===== src/rtl/pipe_stage_regs_pkg.sv =====
// pipe_stage_regs_pkg: MIPS opcode/func encodings, stage reset defaults and instruction-class decode.
package pipe_stage_regs_pkg;

   localparam logic [31:0] NOP_IR   = 32'h0000_0000;
   localparam logic [31:0] PC_RESET = 32'h0000_3000;

   localparam logic [5:0] OP_RTYPE   = 6'b000000;
   localparam logic [5:0] OP_ORI     = 6'b001101;
   localparam logic [5:0] OP_LW      = 6'b100011;
   localparam logic [5:0] OP_SW      = 6'b101011;
   localparam logic [5:0] OP_LUI     = 6'b001111;
   localparam logic [5:0] OP_BEQ     = 6'b000100;
   localparam logic [5:0] OP_J       = 6'b000010;
   localparam logic [5:0] OP_JAL     = 6'b000011;
   localparam logic [5:0] OP_BGEZALR = 6'b111111;
   localparam logic [5:0] FN_ADDU    = 6'b100001;
   localparam logic [5:0] FN_SUBU    = 6'b100011;
   localparam logic [5:0] FN_JR      = 6'b001000;
   localparam logic [5:0] FN_BGEZALR = 6'b000000;

   typedef enum logic [3:0] {
      I_NONE, I_ADDU, I_SUBU, I_ORI, I_LW, I_SW, I_LUI,
      I_BEQ, I_J, I_JAL, I_JR, I_BGEZALR
   } instr_e;

   function automatic instr_e decode(input logic [31:0] ir);
      logic [5:0] op;
      logic [5:0] fn;
      op = ir[31:26];
      fn = ir[5:0];
      return (op == OP_RTYPE) ? ((fn == FN_ADDU) ? I_ADDU : (fn == FN_SUBU) ? I_SUBU :
                                 (fn == FN_JR) ? I_JR : I_NONE) :
             (op == OP_ORI) ? I_ORI : (op == OP_LW) ? I_LW : (op == OP_SW) ? I_SW :
             (op == OP_LUI) ? I_LUI : (op == OP_BEQ) ? I_BEQ : (op == OP_J) ? I_J :
             (op == OP_JAL) ? I_JAL :
             (op == OP_BGEZALR && fn == FN_BGEZALR) ? I_BGEZALR : I_NONE;
   endfunction

endpackage


===== src/rtl/pipe_stage_regs_stage_reg.sv =====
// stage_reg: one pipeline stage IR+PC register pair with hold (en) and bubble (clr) controls.
module stage_reg
   import pipe_stage_regs_pkg::*;
(
   input  logic        clk,
   input  logic        reset,
   input  logic        en,
   input  logic        clr,
   input  logic [31:0] ir_d,
   input  logic [31:0] pc_d,
   output logic [31:0] ir,
   output logic [31:0] pc
);

   always_ff @(posedge clk) begin
      if (reset || clr) begin
         ir <= NOP_IR;
         pc <= PC_RESET;
      end else if (en) begin
         ir <= ir_d;
         pc <= pc_d;
      end
   end

endmodule


===== src/rtl/pipe_stage_regs.sv =====
// pipe_stage_regs: F->D->E->M->W IR/PC register chain with Tuse/Tnew load-use and branch stall unit.
module pipe_stage_regs
   import pipe_stage_regs_pkg::*;
(
   input  logic        clk,
   input  logic        reset,
   input  logic [31:0] F_IR,
   input  logic [31:0] F_PC,
   output logic [31:0] D_IR,
   output logic [31:0] E_IR,
   output logic [31:0] M_IR,
   output logic [31:0] W_IR,
   output logic [31:0] D_PC,
   output logic [31:0] E_PC,
   output logic [31:0] M_PC,
   output logic [31:0] W_PC,
   output logic        stall,
   output logic        PC_en
);

   // a missing destination maps to $0, which never hazards
   function automatic logic [4:0] dest(input logic [31:0] ir);
      instr_e c;
      c = decode(ir);
      return (c inside {I_ADDU, I_SUBU, I_BGEZALR}) ? ir[15:11] :
             (c inside {I_ORI, I_LUI, I_LW}) ? ir[20:16] :
             (c == I_JAL) ? 5'd31 : 5'd0;
   endfunction

   function automatic logic [1:0] tnew_e(input logic [31:0] ir);
      instr_e c;
      c = decode(ir);
      return (c == I_LW) ? 2'd2 : (c inside {I_ADDU, I_SUBU, I_ORI}) ? 2'd1 : 2'd0;
   endfunction

   function automatic logic [1:0] tnew_m(input logic [31:0] ir);
      return (decode(ir) == I_LW) ? 2'd1 : 2'd0;
   endfunction

   // Tuse of 3 marks an operand that is not read; it can never be below any Tnew
   function automatic logic [1:0] tuse_rs(input logic [31:0] ir);
      instr_e c;
      c = decode(ir);
      return (c inside {I_BEQ, I_JR, I_BGEZALR}) ? 2'd0 :
             (c inside {I_ADDU, I_SUBU, I_ORI, I_LW, I_SW}) ? 2'd1 : 2'd3;
   endfunction

   function automatic logic [1:0] tuse_rt(input logic [31:0] ir);
      instr_e c;
      c = decode(ir);
      return (c inside {I_BEQ, I_BGEZALR}) ? 2'd0 :
             (c inside {I_ADDU, I_SUBU}) ? 2'd1 : (c == I_SW) ? 2'd2 : 2'd3;
   endfunction

   function automatic logic hazard(input logic [4:0] src, input logic [1:0] tuse,
                                   input logic [4:0] dst, input logic [1:0] tnew);
      return (src != 5'd0) && (src == dst) && (tuse < tnew);
   endfunction

   always_comb begin
      stall = hazard(D_IR[25:21], tuse_rs(D_IR), dest(E_IR), tnew_e(E_IR)) ||
              hazard(D_IR[20:16], tuse_rt(D_IR), dest(E_IR), tnew_e(E_IR)) ||
              hazard(D_IR[25:21], tuse_rs(D_IR), dest(M_IR), tnew_m(M_IR)) ||
              hazard(D_IR[20:16], tuse_rt(D_IR), dest(M_IR), tnew_m(M_IR));
   end

   assign PC_en = ~stall;

   stage_reg u_d (.clk(clk), .reset(reset), .en(~stall), .clr(1'b0),
                  .ir_d(F_IR), .pc_d(F_PC), .ir(D_IR), .pc(D_PC));
   stage_reg u_e (.clk(clk), .reset(reset), .en(1'b1), .clr(stall),
                  .ir_d(D_IR), .pc_d(D_PC), .ir(E_IR), .pc(E_PC));
   stage_reg u_m (.clk(clk), .reset(reset), .en(1'b1), .clr(1'b0),
                  .ir_d(E_IR), .pc_d(E_PC), .ir(M_IR), .pc(M_PC));
   stage_reg u_w (.clk(clk), .reset(reset), .en(1'b1), .clr(1'b0),
                  .ir_d(M_IR), .pc_d(M_PC), .ir(W_IR), .pc(W_PC));

endmodule


===== config.mk =====
export PLATFORM = asap7
export DESIGN_NAME = pipe_stage_regs
export DESIGN_NICKNAME = d
export VERILOG_FILES = /design/src/rtl/pipe_stage_regs_pkg.sv /design/src/rtl/pipe_stage_regs_stage_reg.sv /design/src/rtl/pipe_stage_regs.sv
export SDC_FILE = /design/constraint.sdc
export NUM_CORES = 1
export LEC_CHECK = 0
export BUFFER_PORTS_ARGS = -buffer_cell BUFx2_ASAP7_75t_R
export CAP_MARGIN = 0
export CORE_UTILIZATION = 40
export CORNER = TC
export CTS_CLUSTER_SIZE = 20
export DETAILED_ROUTE_END_ITERATION = 8
export PLACE_DENSITY = 0.71
export SYNTH_ARGS = -nofsm -noshare
export SYNTH_HDL_FRONTEND = slang
export SYNTH_SLANG_ARGS = --single-unit

===== constraint.sdc =====
# times in ps, capacitances in fF
create_clock -name clk -period 990 [get_ports clk]
set_input_delay 99 -clock clk [delete_from_list [all_inputs] [get_ports clk]]
set_output_delay 99 -clock clk [all_outputs]
set_load 1 [all_outputs]

==> summary.txt, run 1 <==
Status
  – Outcome: finished, final reports clean

Floorplanning
  – Area of the core: a little over 400 um2
  – Die area: around 500 um2
  – Die height: between 20 and 25 um
  – Row count: 74
  – Initial Util: around two fifths
  – DIE WIDTH: between 20 and 25 um
  – Num ports: 324

Global route
  – Number of global-route vias before repair: about 11k
  – Total track usage: a little under a tenth
  – Largest net degree at the start of global routing: 69
  – Total grt overflow: 0
  – Global-route wire length before repair: ~6.0 mm

Hold path
  – Worst min path class: in2reg

Power and ir drop
  – NetSw: 161 uW
  – Logic pwr share: between 10 and 15%
  – Pwr dens: ~3400 mW/mm2
  – Leakage: roughly 0.17 uW
  – Peak supply drop: about 0.0011 V
  – Clk pwr share: around two fifths
  – Power Internal: between 400 and 500 uW
  – Sw frac: around a quarter
  – Share of power burned in registers: between 50% and 60%

Critical path
  – Worst EP arrival: 848 ps
  – CP Launch Type: flip-flop
  – Crit. End Element: flip-flop
  – CP Data Required Time: around 1100 ps
  – Largest delay share family, worst path: simple AND/OR/NAND/NOR gates
  – Crit Path Category: reg2reg
  – CP cell instances: NOR2x1, NAND3x1, OA211x2, AND4x1, OAI21x1, AO22x2, OR5x1, OR5x1, OA33x2, NAND3x2, BUFx3, NOR2x1
  – CP Max Fanout: 27
  – CP Buf/Inv Count: 1
  – Worst path slowest cell: NAND3x2
  – Max incr delay on CP: about 88 ps

Yosys
  – Post-synthesis compound-gate area fraction: 12.5%
  – Post-synth design cell area: between 150 and 200 um2
  – Mean post-synth cell area: between 0.1 and 0.15 um2
  – Largest family of logic cells by synthesized area: simple AND/OR/NAND/NOR gates
  – Xor/xnor cell area share of the yosys netlist: 0.782%
  – Seq/Total Area, Yosys: between 40% and 50%
  – Post-synthesis simple-gate area fraction: between 20% and 30%
  – Post-synthesis async set-or-reset flop share: 0%
  – Cells after Synth: roughly 1.3k
  – Area leader, netlist: DFFHQNx1
  – Largest cells by area after synthesis: DFFHQNx1, NOR2x1, INVx1
  – Yosys reg bits: approximately 260
  – Top FF cell, synth: DFFHQNx1
  – Synth unique cells: 39
  – Top-area cell type share of the netlist area: a little under half
  – Synthesized-area fraction occupied by adder cells: 0%
  – Post-Synthesis Net Count: around 1.4k
  – Yosys warns: 1

STA
  – Fin. Hold Viols: 0
  – Actual slew at the worst max-slew pin: around 250 ps
  – Fin crit share: around 76%
  – Max-slew violations: 0
  – Layout Skew: between 8 and 9 ps
  – Setup TNS: 0 ps
  – Max-slew headroom: 20.8%
  – Highest clock rate: around 1300 MHz
  – # setup viols final: 0
  – Tmin final: between 700 and 800 ps
  – RSZ-0062 raised after global routing: no

Placement
  – DP Wirelength: 3.12 mm
  – Dpl cells: 1,714
  – GP Congestion: 0.584
  – Port-buffer cells: between 300 and 400

Clocking
  – Reg clk slew, reported paths: about 16 ps
  – Clock root buffer: BUFx4
  – CTS hold repair buffers: 0
  – TritonCTS Sinks: 256
  – Setup Buffers After CTS: 0
  – CTS max path bufs: 3
  – H-tree levels: 1
  – Worst-Skew Late Latency: ~110 ps
  – TritonCTS Buffers: 31
  – Post-CTS Resized: 0
  – CTS tree: built

Final layout
  – Final Non-Filler Cells: ~1.8k
  – Ant diodes: 0
  – Fillers: around 2.1k
  – Nets: between 1.5k and 2k
  – Share of cells above drive strength 1: between 30 and 40%
  – Synth-to-layout area growth: 18.1%

Route
  – WL final: between 4 and 5 mm
  – Detail Route Antenna Nets: 0
  – Detailed-router iteration count before antenna repair: 4
  – DRC: 0
  – Average wire per standard cell: 2.27 um
  – DR vias: between 10k and 15k
  – Initial DRC Count: ~240
  – Vias/cell: between 6 and 7

Flow run
  – Max_cap viols: 0
synth_stat cells, types with 11 or more instances:
| library cell | number |
|---|---|
| NAND2x1 | 26 |
| OR2x2 | 13 |
| AND5x1 | 12 |
| OAI21x1 | 13 |
| BUFx3 | 14 |
| AOI21x1 | 11 |
| OR5x1 | 13 |
| AO21x2 | 56 |
| OR4x1 | 21 |
| AND4x1 | 88 |
| NOR2x1 | 264 |
| OA21x2 | 22 |
| AO21x1 | 43 |
| OR3x1 | 20 |
| OA211x2 | 18 |
| AND2x2 | 22 |
| DFFHQNx1 | 256 |
| INVx1 | 260 |
| BUFx2 | 61 |
| AND3x1 | 30 |
sequential cells by signal, indices dropped and copies added (netlist names):
name    cells
u_e.pc     32
u_d.ir     32
u_d.pc     32
u_e.ir     32
u_w.pc     32
u_m.pc     32
u_m.ir     32
u_w.ir     32
per-stage QoR:
stage	hold WS [ps]	cell area, um2	util (%)	worst slack, ps	power (uW)
3_3_place_gp	50.2	186	46.0	257	412
3_5_place_dp	50.4	186	46.0	247	413
5_1_grt	10.0	194	48.0	213	674
6_report	17.9	194	48.0	240	655
4_1_cts	12.6	194	48.0	246	659
2_1_floorplan	49.5	164	-	447	391
worst paths after layout:
| check | cells after the start | from | slack [ps] | to |
|---|---|---|---|---|
| hold / removal | 3 | F_IR[31] | 18 | u_d.ir[31] |
| setup / recovery | 12 | u_e.ir[26] | 240 | u_e.ir[15] |
| setup reg to reg | 12 | u_e.ir[26] | 240 | u_e.ir[15] |
| hold reg to reg | 1 | u_m.pc[13] | 47 | u_w.pc[13] |
power by group through the flow:
stage	clock, uW	sequential, uW	combinational (uW)
floorplan	0	333	57.7
global placement	0	338	73.7
detailed placement	0	338	74.0
CTS	256	329	74.3
global route	267	329	77.7
finish	252	329	74.0
worst min-delay path, stage by stage:
cell     delay [ps]
BUFx2            16
NAND2x1          13
OAI21x1          10
kinds of logic after synthesis:
logic type	after synthesis
simple gates	521
buf+inv	348
flops	256
compound gates	187
xor+xnor	8
area by class of cell:
class | count | area, um2 | area share [%]
Sequential cell | 256 | 74.6 | 38.5
Timing Repair Buffer | 331 | 24.3 | 12.6
Clock inverter | 4 | 0.612 | 0.316
Tap cell | 148 | 4.32 | 2.23
Multi-Input combinational cell | 716 | 70.7 | 36.5
Inverter | 263 | 11.6 | 5.97
Clock buffer | 52 | 7.52 | 3.88
cells in the final DEF, fill, tap and decap left out, drive strengths merged, types with 20 or more instances in the layout:
master,synthesis,layout
BUF,85,383
INV,263,266
NOR2,264,264
DFFHQN,256,256
AO21,99,99
AND4,88,88
AND3,30,30
NAND2,27,27
AND2,22,22
OA21,22,22
OR4,21,21
OR3,20,20
routing by layer:
layer,up-vias,GRT usage (%),wire length [um]
M1,4787,-,-
M2,6027,21.8,1590
M3,900,17.5,1790
M4,249,3.36,412
M5,0,3.48,230
M6,0,0,0
M7,-,0,0
No activity file was read; power rests on OpenSTA's default activity.
==> inputs of run 2 (changes only) <==
- ABC_AREA: not set -> 1
- PLACE_DENSITY: 0.71 -> 0.73
- clock period: 990 -> 610 ps (I/O delays scaled with it)
==> summary.txt, run 2 <==
Status
  – Outcome: finished, violations left
  – Failing checks: max-slew violations, negative setup slack

STA
  – Actual slew at the worst max-slew pin: 354 ps (+100 ps)
  – Max-slew headroom: -10.5% (-31 points)
  – Layout Skew: 9.07 ps (+0.344 ps)
  – Highest clock rate: 1630 MHz
  – Hold Worst Slack: 7.41 ps (-10.5 ps)
  – # setup viols final: 1 (+1)
  – RSZ-0062 raised after global routing: yes
  – Fin crit share: 101%
  – Fin. Hold Viols: 0 (unchanged)
  – Max-slew violations: 31 (+31)
  – Worst Slack Setup Final: -5.11 ps (-245 ps)
  – Tmin final: 615 ps

Yosys
  – Seq/Total Area, Yosys: 41.7% (-3.8 points)
  – Top-area cell type share of the netlist area: 41.7% (-3.8 points)
  – Post-synth design cell area: 179 um2 (+9.2%)
  – Commonest cells in the netlist: INVx1, NOR2x1, DFFHQNx1
  – Top FF cell, synth: DFFHQNx1
  – Synth unique cells: 28 (-28%)
  – Yosys warns: 1 (unchanged)
  – Largest cells by area after synthesis: DFFHQNx1, NOR2x1, NAND3x1
  – Yosys reg bits: 256 (unchanged)
  – Cells after Synth: 1,419 (+7.5%)
  – Mean post-synth cell area: 0.126 um2 (+1.5%)
  – Post-Synthesis Net Count: 1,485 (+7.1%)
  – Post-synthesis async set-or-reset flop share: 0% (unchanged)
  – Area leader, netlist: DFFHQNx1
  – Count leader, synth: INVx1

Placement
  – DP Wirelength: 3.28 mm (+5.1%)
  – Port-buffer cells: 323 (unchanged)
  – GP Congestion: 0.601 (+2.9%)

Route
  – M4 wire length: 374 um (-9.2%)
  – Average wire per standard cell: 2.06 um (-9.5%)
  – DR vias: 13.0k (+8.5%)
  – WL final: 4.31 mm (+7.0%)
  – WL M3: 2.13 mm (+19%)
  – Vias/cell: 6.20 (-8.2%)
  – Initial DRC Count: 175 (-26%)
  – Detail Route Antenna Nets: 0 (unchanged)
  – Detailed-router iteration count before antenna repair: 4 (unchanged)
  – Wl on M2: 1.57 mm (-1.4%)
  – DRC: 0 (unchanged)

Clocking
  – CTS max path bufs: 3 (unchanged)
  – TritonCTS Buffers: 31 (unchanged)
  – Worst-Skew Late Latency: 106 ps (about the same)
  – Reg clk slew, reported paths: 16 ps (about the same)
  – H-tree levels: 1 (unchanged)
  – CTS tree: built
  – TritonCTS Sinks: 256 (unchanged)
  – Clock root buffer: BUFx4

Floorplanning
  – Area of the core: 445 um2 (+10%)
  – Die area: 536 um2 (+8.3%)
  – Row count: 78 (+5.4%)
  – Num ports: 324 (unchanged)
  – DIE WIDTH: 23.2 um (+4.1%)
  – Die height: 23.2 um (+4.1%)
  – Initial Util: 40.3% (-0.38 points)

Global route
  – Largest net degree at the start of global routing: 83 (+20%)
  – Number of global-route vias before repair: 12.4k (+15%)
  – Total track usage: 9.46% (+0.071 points)
  – Global-route wire length before repair: 6.48 mm (+7.8%)
  – Total grt overflow: 0 (unchanged)

Final layout
  – Commonest non-fill, non-tap cell in the layout: BUFx2
  – Ant diodes: 0 (unchanged)
  – Final Core Density: 51.6% (+3.6 points)
  – Nets: 1,980 (+19%)
  – Share of cells above drive strength 1: 36.0% (+2.6 points)
  – Synth-to-layout area growth: 28.1%
  – Commonest non-fill, non-tap cells in the layout: BUFx2, INVx1, NOR2x1

Critical path
  – Crit. End Element: output pin
  – Worst path slowest cell: DFFHQNx2
  – CP Max Fanout: 6 (-78%)
  – CP startpoint: u_m.ir[27]
  – Crit Path Category: reg2out
  – CP Launch Type: flip-flop
  – CP Buf/Inv Count: 6 (+5)
  – CP Data Required Time: 549 ps (-539 ps)
  – CP cell instances: BUFx6f, INVx4, NOR2x2, NAND3x1, OAI21x1, NOR2x1, NAND2x1, NAND3x2, OAI21x1, BUFx6f, OAI21x1, INVx1, NAND2x1, AND3x1, AND3x1, OAI21x1, NAND2x1, INVx1, BUFx3
  – Max incr delay on CP: 82 ps (-6 ps)
  – Launch point of the worst reg-to-reg path: u_m.ir[27]
  – Top cell by count, worst path: OAI21x1
  – Worst EP arrival: 554 ps (-294 ps)
  – Largest delay share family, worst path: simple AND/OR/NAND/NOR gates

Hold path
  – Worst min path class: in2reg
  – Hold Startpoint: F_IR[24]

Power and ir drop
  – Leakage: 0.208 uW (+20%)
  – Peak supply drop: 0.00229 V (+100%)
  – Pwr dens: 4890 mW/mm2 (+45%)

Flow run
  – Max_cap viols: 0 (unchanged)
==> run 2: cell count changes in the layout (fill, tap and decap cells not counted), moves of 35 or more <==
cell / delta
OAI21x1: +91
AO21x1: -35
AND4x1: -87
BUFx3: +71
NAND2x1: +55
AO21x2: -57
INVx1: +54
AOI21x1: +92
BUFx2: +122
NAND3x1: +93
==> run 2: through the flow <==
step	power [uW]	setup slack [ps]	area (um2)	TNS [ps]	cells
6_report	1120	-5.11	229	-5.11	2093
5_1_grt	1150	-35.4	229	-72.4	2093
4_1_cts	1120	-6.00	227	-6.00	2074
3_5_place_dp	676	10.2	204	0	1842
3_3_place_gp	675	22.5	204	0	1842
2_1_floorplan	638	52.8	179	0	1419
==> run 2: layer usage <==
metal	share of wire, %	global-route usage [%]
M2	36	20.1
M7	0	0
M3	49	19.9
M6	0	0
M5	5.5	3.06
M4	8.7	2.82
==> run 2: what timing repair did <==
item,4_1_cts,5_1_grt
hold endpoints to repair,104,6
hold buffers,122,6
setup endpoints to repair,2,17
pin swaps,25,25
gates cloned,0,1
setup buffers,54,12
gates resized for setup,32,14
==> run 2: logic make-up (layout without fill, tap and decap cells) <==
family	Yosys count	after routing	synth area share, %
flops	256	256	41.7
simple gates	525	525	31.1
compound gates	226	226	14.6
xor+xnor	12	12	1.07
buf+inv	397	915	11.3
fa+ha+maj	3	3	0.220
==> run 2: worst min-delay path: stages <==
cell     delay [ps]
BUFx2            15
BUFx2            18
NAND3x1          18
AOI21x1          11
==> run 2: cell type report <==
type	count	area [um2]
inverters	318	14.0
fillers	2075	215
flip-flops and latches	256	74.9
clock buffers	54	8.33
repair buffers	541	42.1
multi-input cells	766	85.3
clock inverters	2	0.190
well taps	156	4.55
==> run 2: report_power, final <==
part           leakage [uW]  internal (uW)  switching (uW)  total [uW]
clock network        0.0114            256             180         436
registers            0.0579            513            17.6         531
logic                 0.139           71.3            82.7         154
==> run 2: path summary, 6_finish.rpt <==
kind,to,slack (ps),depth (start not counted)
max,PC_en,-5,19
min,u_d.ir[24],7,4
max reg2reg,u_d.ir[8],5,20
min reg2reg,u_w.pc[13],47,1
==> inputs of run 3 (changes only) <==
- PLACE_DENSITY: 0.73 -> 0.63
==> summary.txt, run 3 (same netlist as run 2, synthesis figures left out) <==
STA
  – RSZ-0062 raised after global routing: yes
  – Worst Slack Setup Final: -66.5 ps (-61.4 ps)
  – Fin. Hold Viols: 0 (unchanged)
  – Setup TNS: -1403 ps (-1398 ps)
  – Max-slew violations: 23 (-26%)
  – # setup viols final: 37 (+36)
  – Fin crit share: 111% (+10 points)
  – Tmin final: 677 ps (+61.4 ps)
  – Actual slew at the worst max-slew pin: 363 ps (+8.82 ps)
  – Layout Skew: 8.00 ps (-1.07 ps)
  – Max-slew headroom: -13.3% (-2.8 points)
  – Highest clock rate: 1480 MHz (-9.1%)

Clocking
  – CTS tree: built
  – Worst-Skew Late Latency: 108 ps (about the same)
  – H-tree levels: 1 (unchanged)
  – Reg clk slew, reported paths: 15 ps (about the same)
  – Clock root buffer: BUFx4
  – CTS max path bufs: 3 (unchanged)
  – TritonCTS Buffers: 31 (unchanged)
  – TritonCTS Sinks: 256 (unchanged)

Hold path
  – Worst min path class: in2reg
  – Hold Startpoint: F_PC[13]

Power and ir drop
  – Peak supply drop: 0.00233 V (+1.4%)
  – Total chip power: 1110 uW (-1.2%)
  – Leakage: 0.209 uW (+0.44%)
  – Pwr dens: 4820 mW/mm2 (-1.4%)

Placement
  – Dpl cells: 1,858 (+0.87%)
  – Port-buffer cells: 323 (unchanged)
  – GP Congestion: 0.586 (-2.5%)
  – DP Wirelength: 3.36 mm (+2.6%)
  – Placed cell areas: 205 um2 (+0.77%)

Critical path
  – CP Data Required Time: 709 ps (+160 ps)
  – Worst EP arrival: 775 ps (+221 ps)
  – Crit. End Element: flip-flop
  – Crit Path Category: reg2reg
  – CP Max Fanout: 61 (+55)
  – CP startpoint: u_m.ir[26]
  – Launch point of the worst reg-to-reg path: u_m.ir[26]
  – CP Launch Type: flip-flop

Route
  – Detailed-router iteration count before antenna repair: 3 (-1)
  – Initial DRC Count: 165 (-5.7%)
  – Detail Route Antenna Nets: 0 (unchanged)
  – Average wire per standard cell: 2.10 um (+2.0%)
  – DRC: 0 (unchanged)
  – Vias/cell: 6.14 (-1.0%)
  – DR vias: 12.9k (-0.55%)
  – WL final: 4.41 mm (+2.5%)

Global route
  – Total grt overflow: 0 (unchanged)
  – Number of global-route vias before repair: 12.7k (+2.5%)
  – Largest net degree at the start of global routing: 79 (-4.8%)
  – Global-route wire length before repair: 6.69 mm (+3.3%)
  – Total track usage: 9.79% (+0.33 points)

Flow run
  – Max_cap viols: 0 (unchanged)

Final layout
  – Post-route cell area: 230 um2 (+0.19%)
  – Final Non-Filler Cells: 2,103 (+0.48%)
  – Fillers: 2,258 (+8.8%)
  – Storage element area: 74.8 um2 (about the same)
  – Synth-to-layout area growth: 28.3%
  – Commonest non-fill, non-tap cells in the layout: BUFx2, INVx1, NOR2x1
  – Commonest non-fill, non-tap cell in the layout: BUFx2
  – Nets: 1,994 (+0.71%)
  – Ant diodes: 0 (unchanged)
  – Share of cells above drive strength 1: 36.1% (+0.072 points)
  – Multi-input logic area: 85.0 um2 (-0.36%)

Floorplanning
  – DIE WIDTH: 23.2 um (unchanged)
  – Initial Util: 40.3% (unchanged)
  – Die area: 536 um2 (unchanged)
  – Area of the core: 445 um2 (unchanged)
  – Die height: 23.2 um (unchanged)
  – Num ports: 324 (unchanged)
  – Row count: 78 (unchanged)

Status
  – Outcome: finished, violations left
  – Failing checks: max-slew violations, negative setup slack
run 3: where the power goes:
group	leakage, uW	internal, uW	switching, uW
Sequential	0.0577	513	16.6
Clock	0.0106	241	180
Combinational	0.141	72.5	84.0
Total	0.209	826	281
run 3: path summary, 6_finish.rpt:
path / end / slack [ps] / cells past startpoint
setup / recovery: u_d.pc[26] / -67 / 21
hold / removal: u_d.pc[13] / 10 / 4
setup reg to reg: u_d.pc[26] / -67 / 21
hold reg to reg: u_w.pc[13] / 47 / 1
run 3: metrics by stage:
stage	hold slack, ps	worst slack (ps)	util, %
6_report	9.51	-66.5	51.7
5_1_grt	0.0785	-27.0	51.7
4_1_cts	1.49	-10.7	51.4
3_5_place_dp	50.6	4.93	46.2
3_3_place_gp	50.6	14.0	46.2
2_1_floorplan	49.5	52.8	-
run 3: final cells by class:
cell class / count / area share (%)
repair buffers: 555 / 18.9
flip-flops and latches: 256 / 32.6
clock buffers: 51 / 3.42
well taps: 156 / 1.98
clock inverters: 1 / 0.0508
multi-input cells: 766 / 37.0
inverters: 318 / 6.10
run 3: metal layers:
metal	wire length, um	part of all wire (%)	global-route usage, %	up-vias
M2	1640	37	20.9	6699
M4	423	9.6	3.63	258
M6	0	0	0	0
M1	-	-	-	5271
M3	2130	48	20.5	679
M7	0	0	0	-
M5	211	4.8	2.57	2
run 3: critical path, cell delays in order (launching register included):
cell      delay (ps)
DFFHQNx2          78
BUFx6f            27
BUFx6f            16
NOR2x2            10
NAND3x1           16
OAI21x1           17
NOR2x1            16
NAND2x1           18
NAND3x2           23
OAI21x1           21
BUFx6f            25
OAI21x1           26
XOR2x2            37
BUFx3             20
NAND2x1           23
NOR2x1            20
NAND2x1           15
AOI21x1           18
BUFx6f            36
OAI21x1           54
AOI21x1           19
BUFx2             26
run 3: what timing repair did:
action,4_1_cts,5_1_grt
gates resized for setup,28,10
hold buffers,134,1
endpoints found under the setup margin,6,12
endpoints found under the hold margin,82,1
setup buffers,50,8
pin swaps,32,27
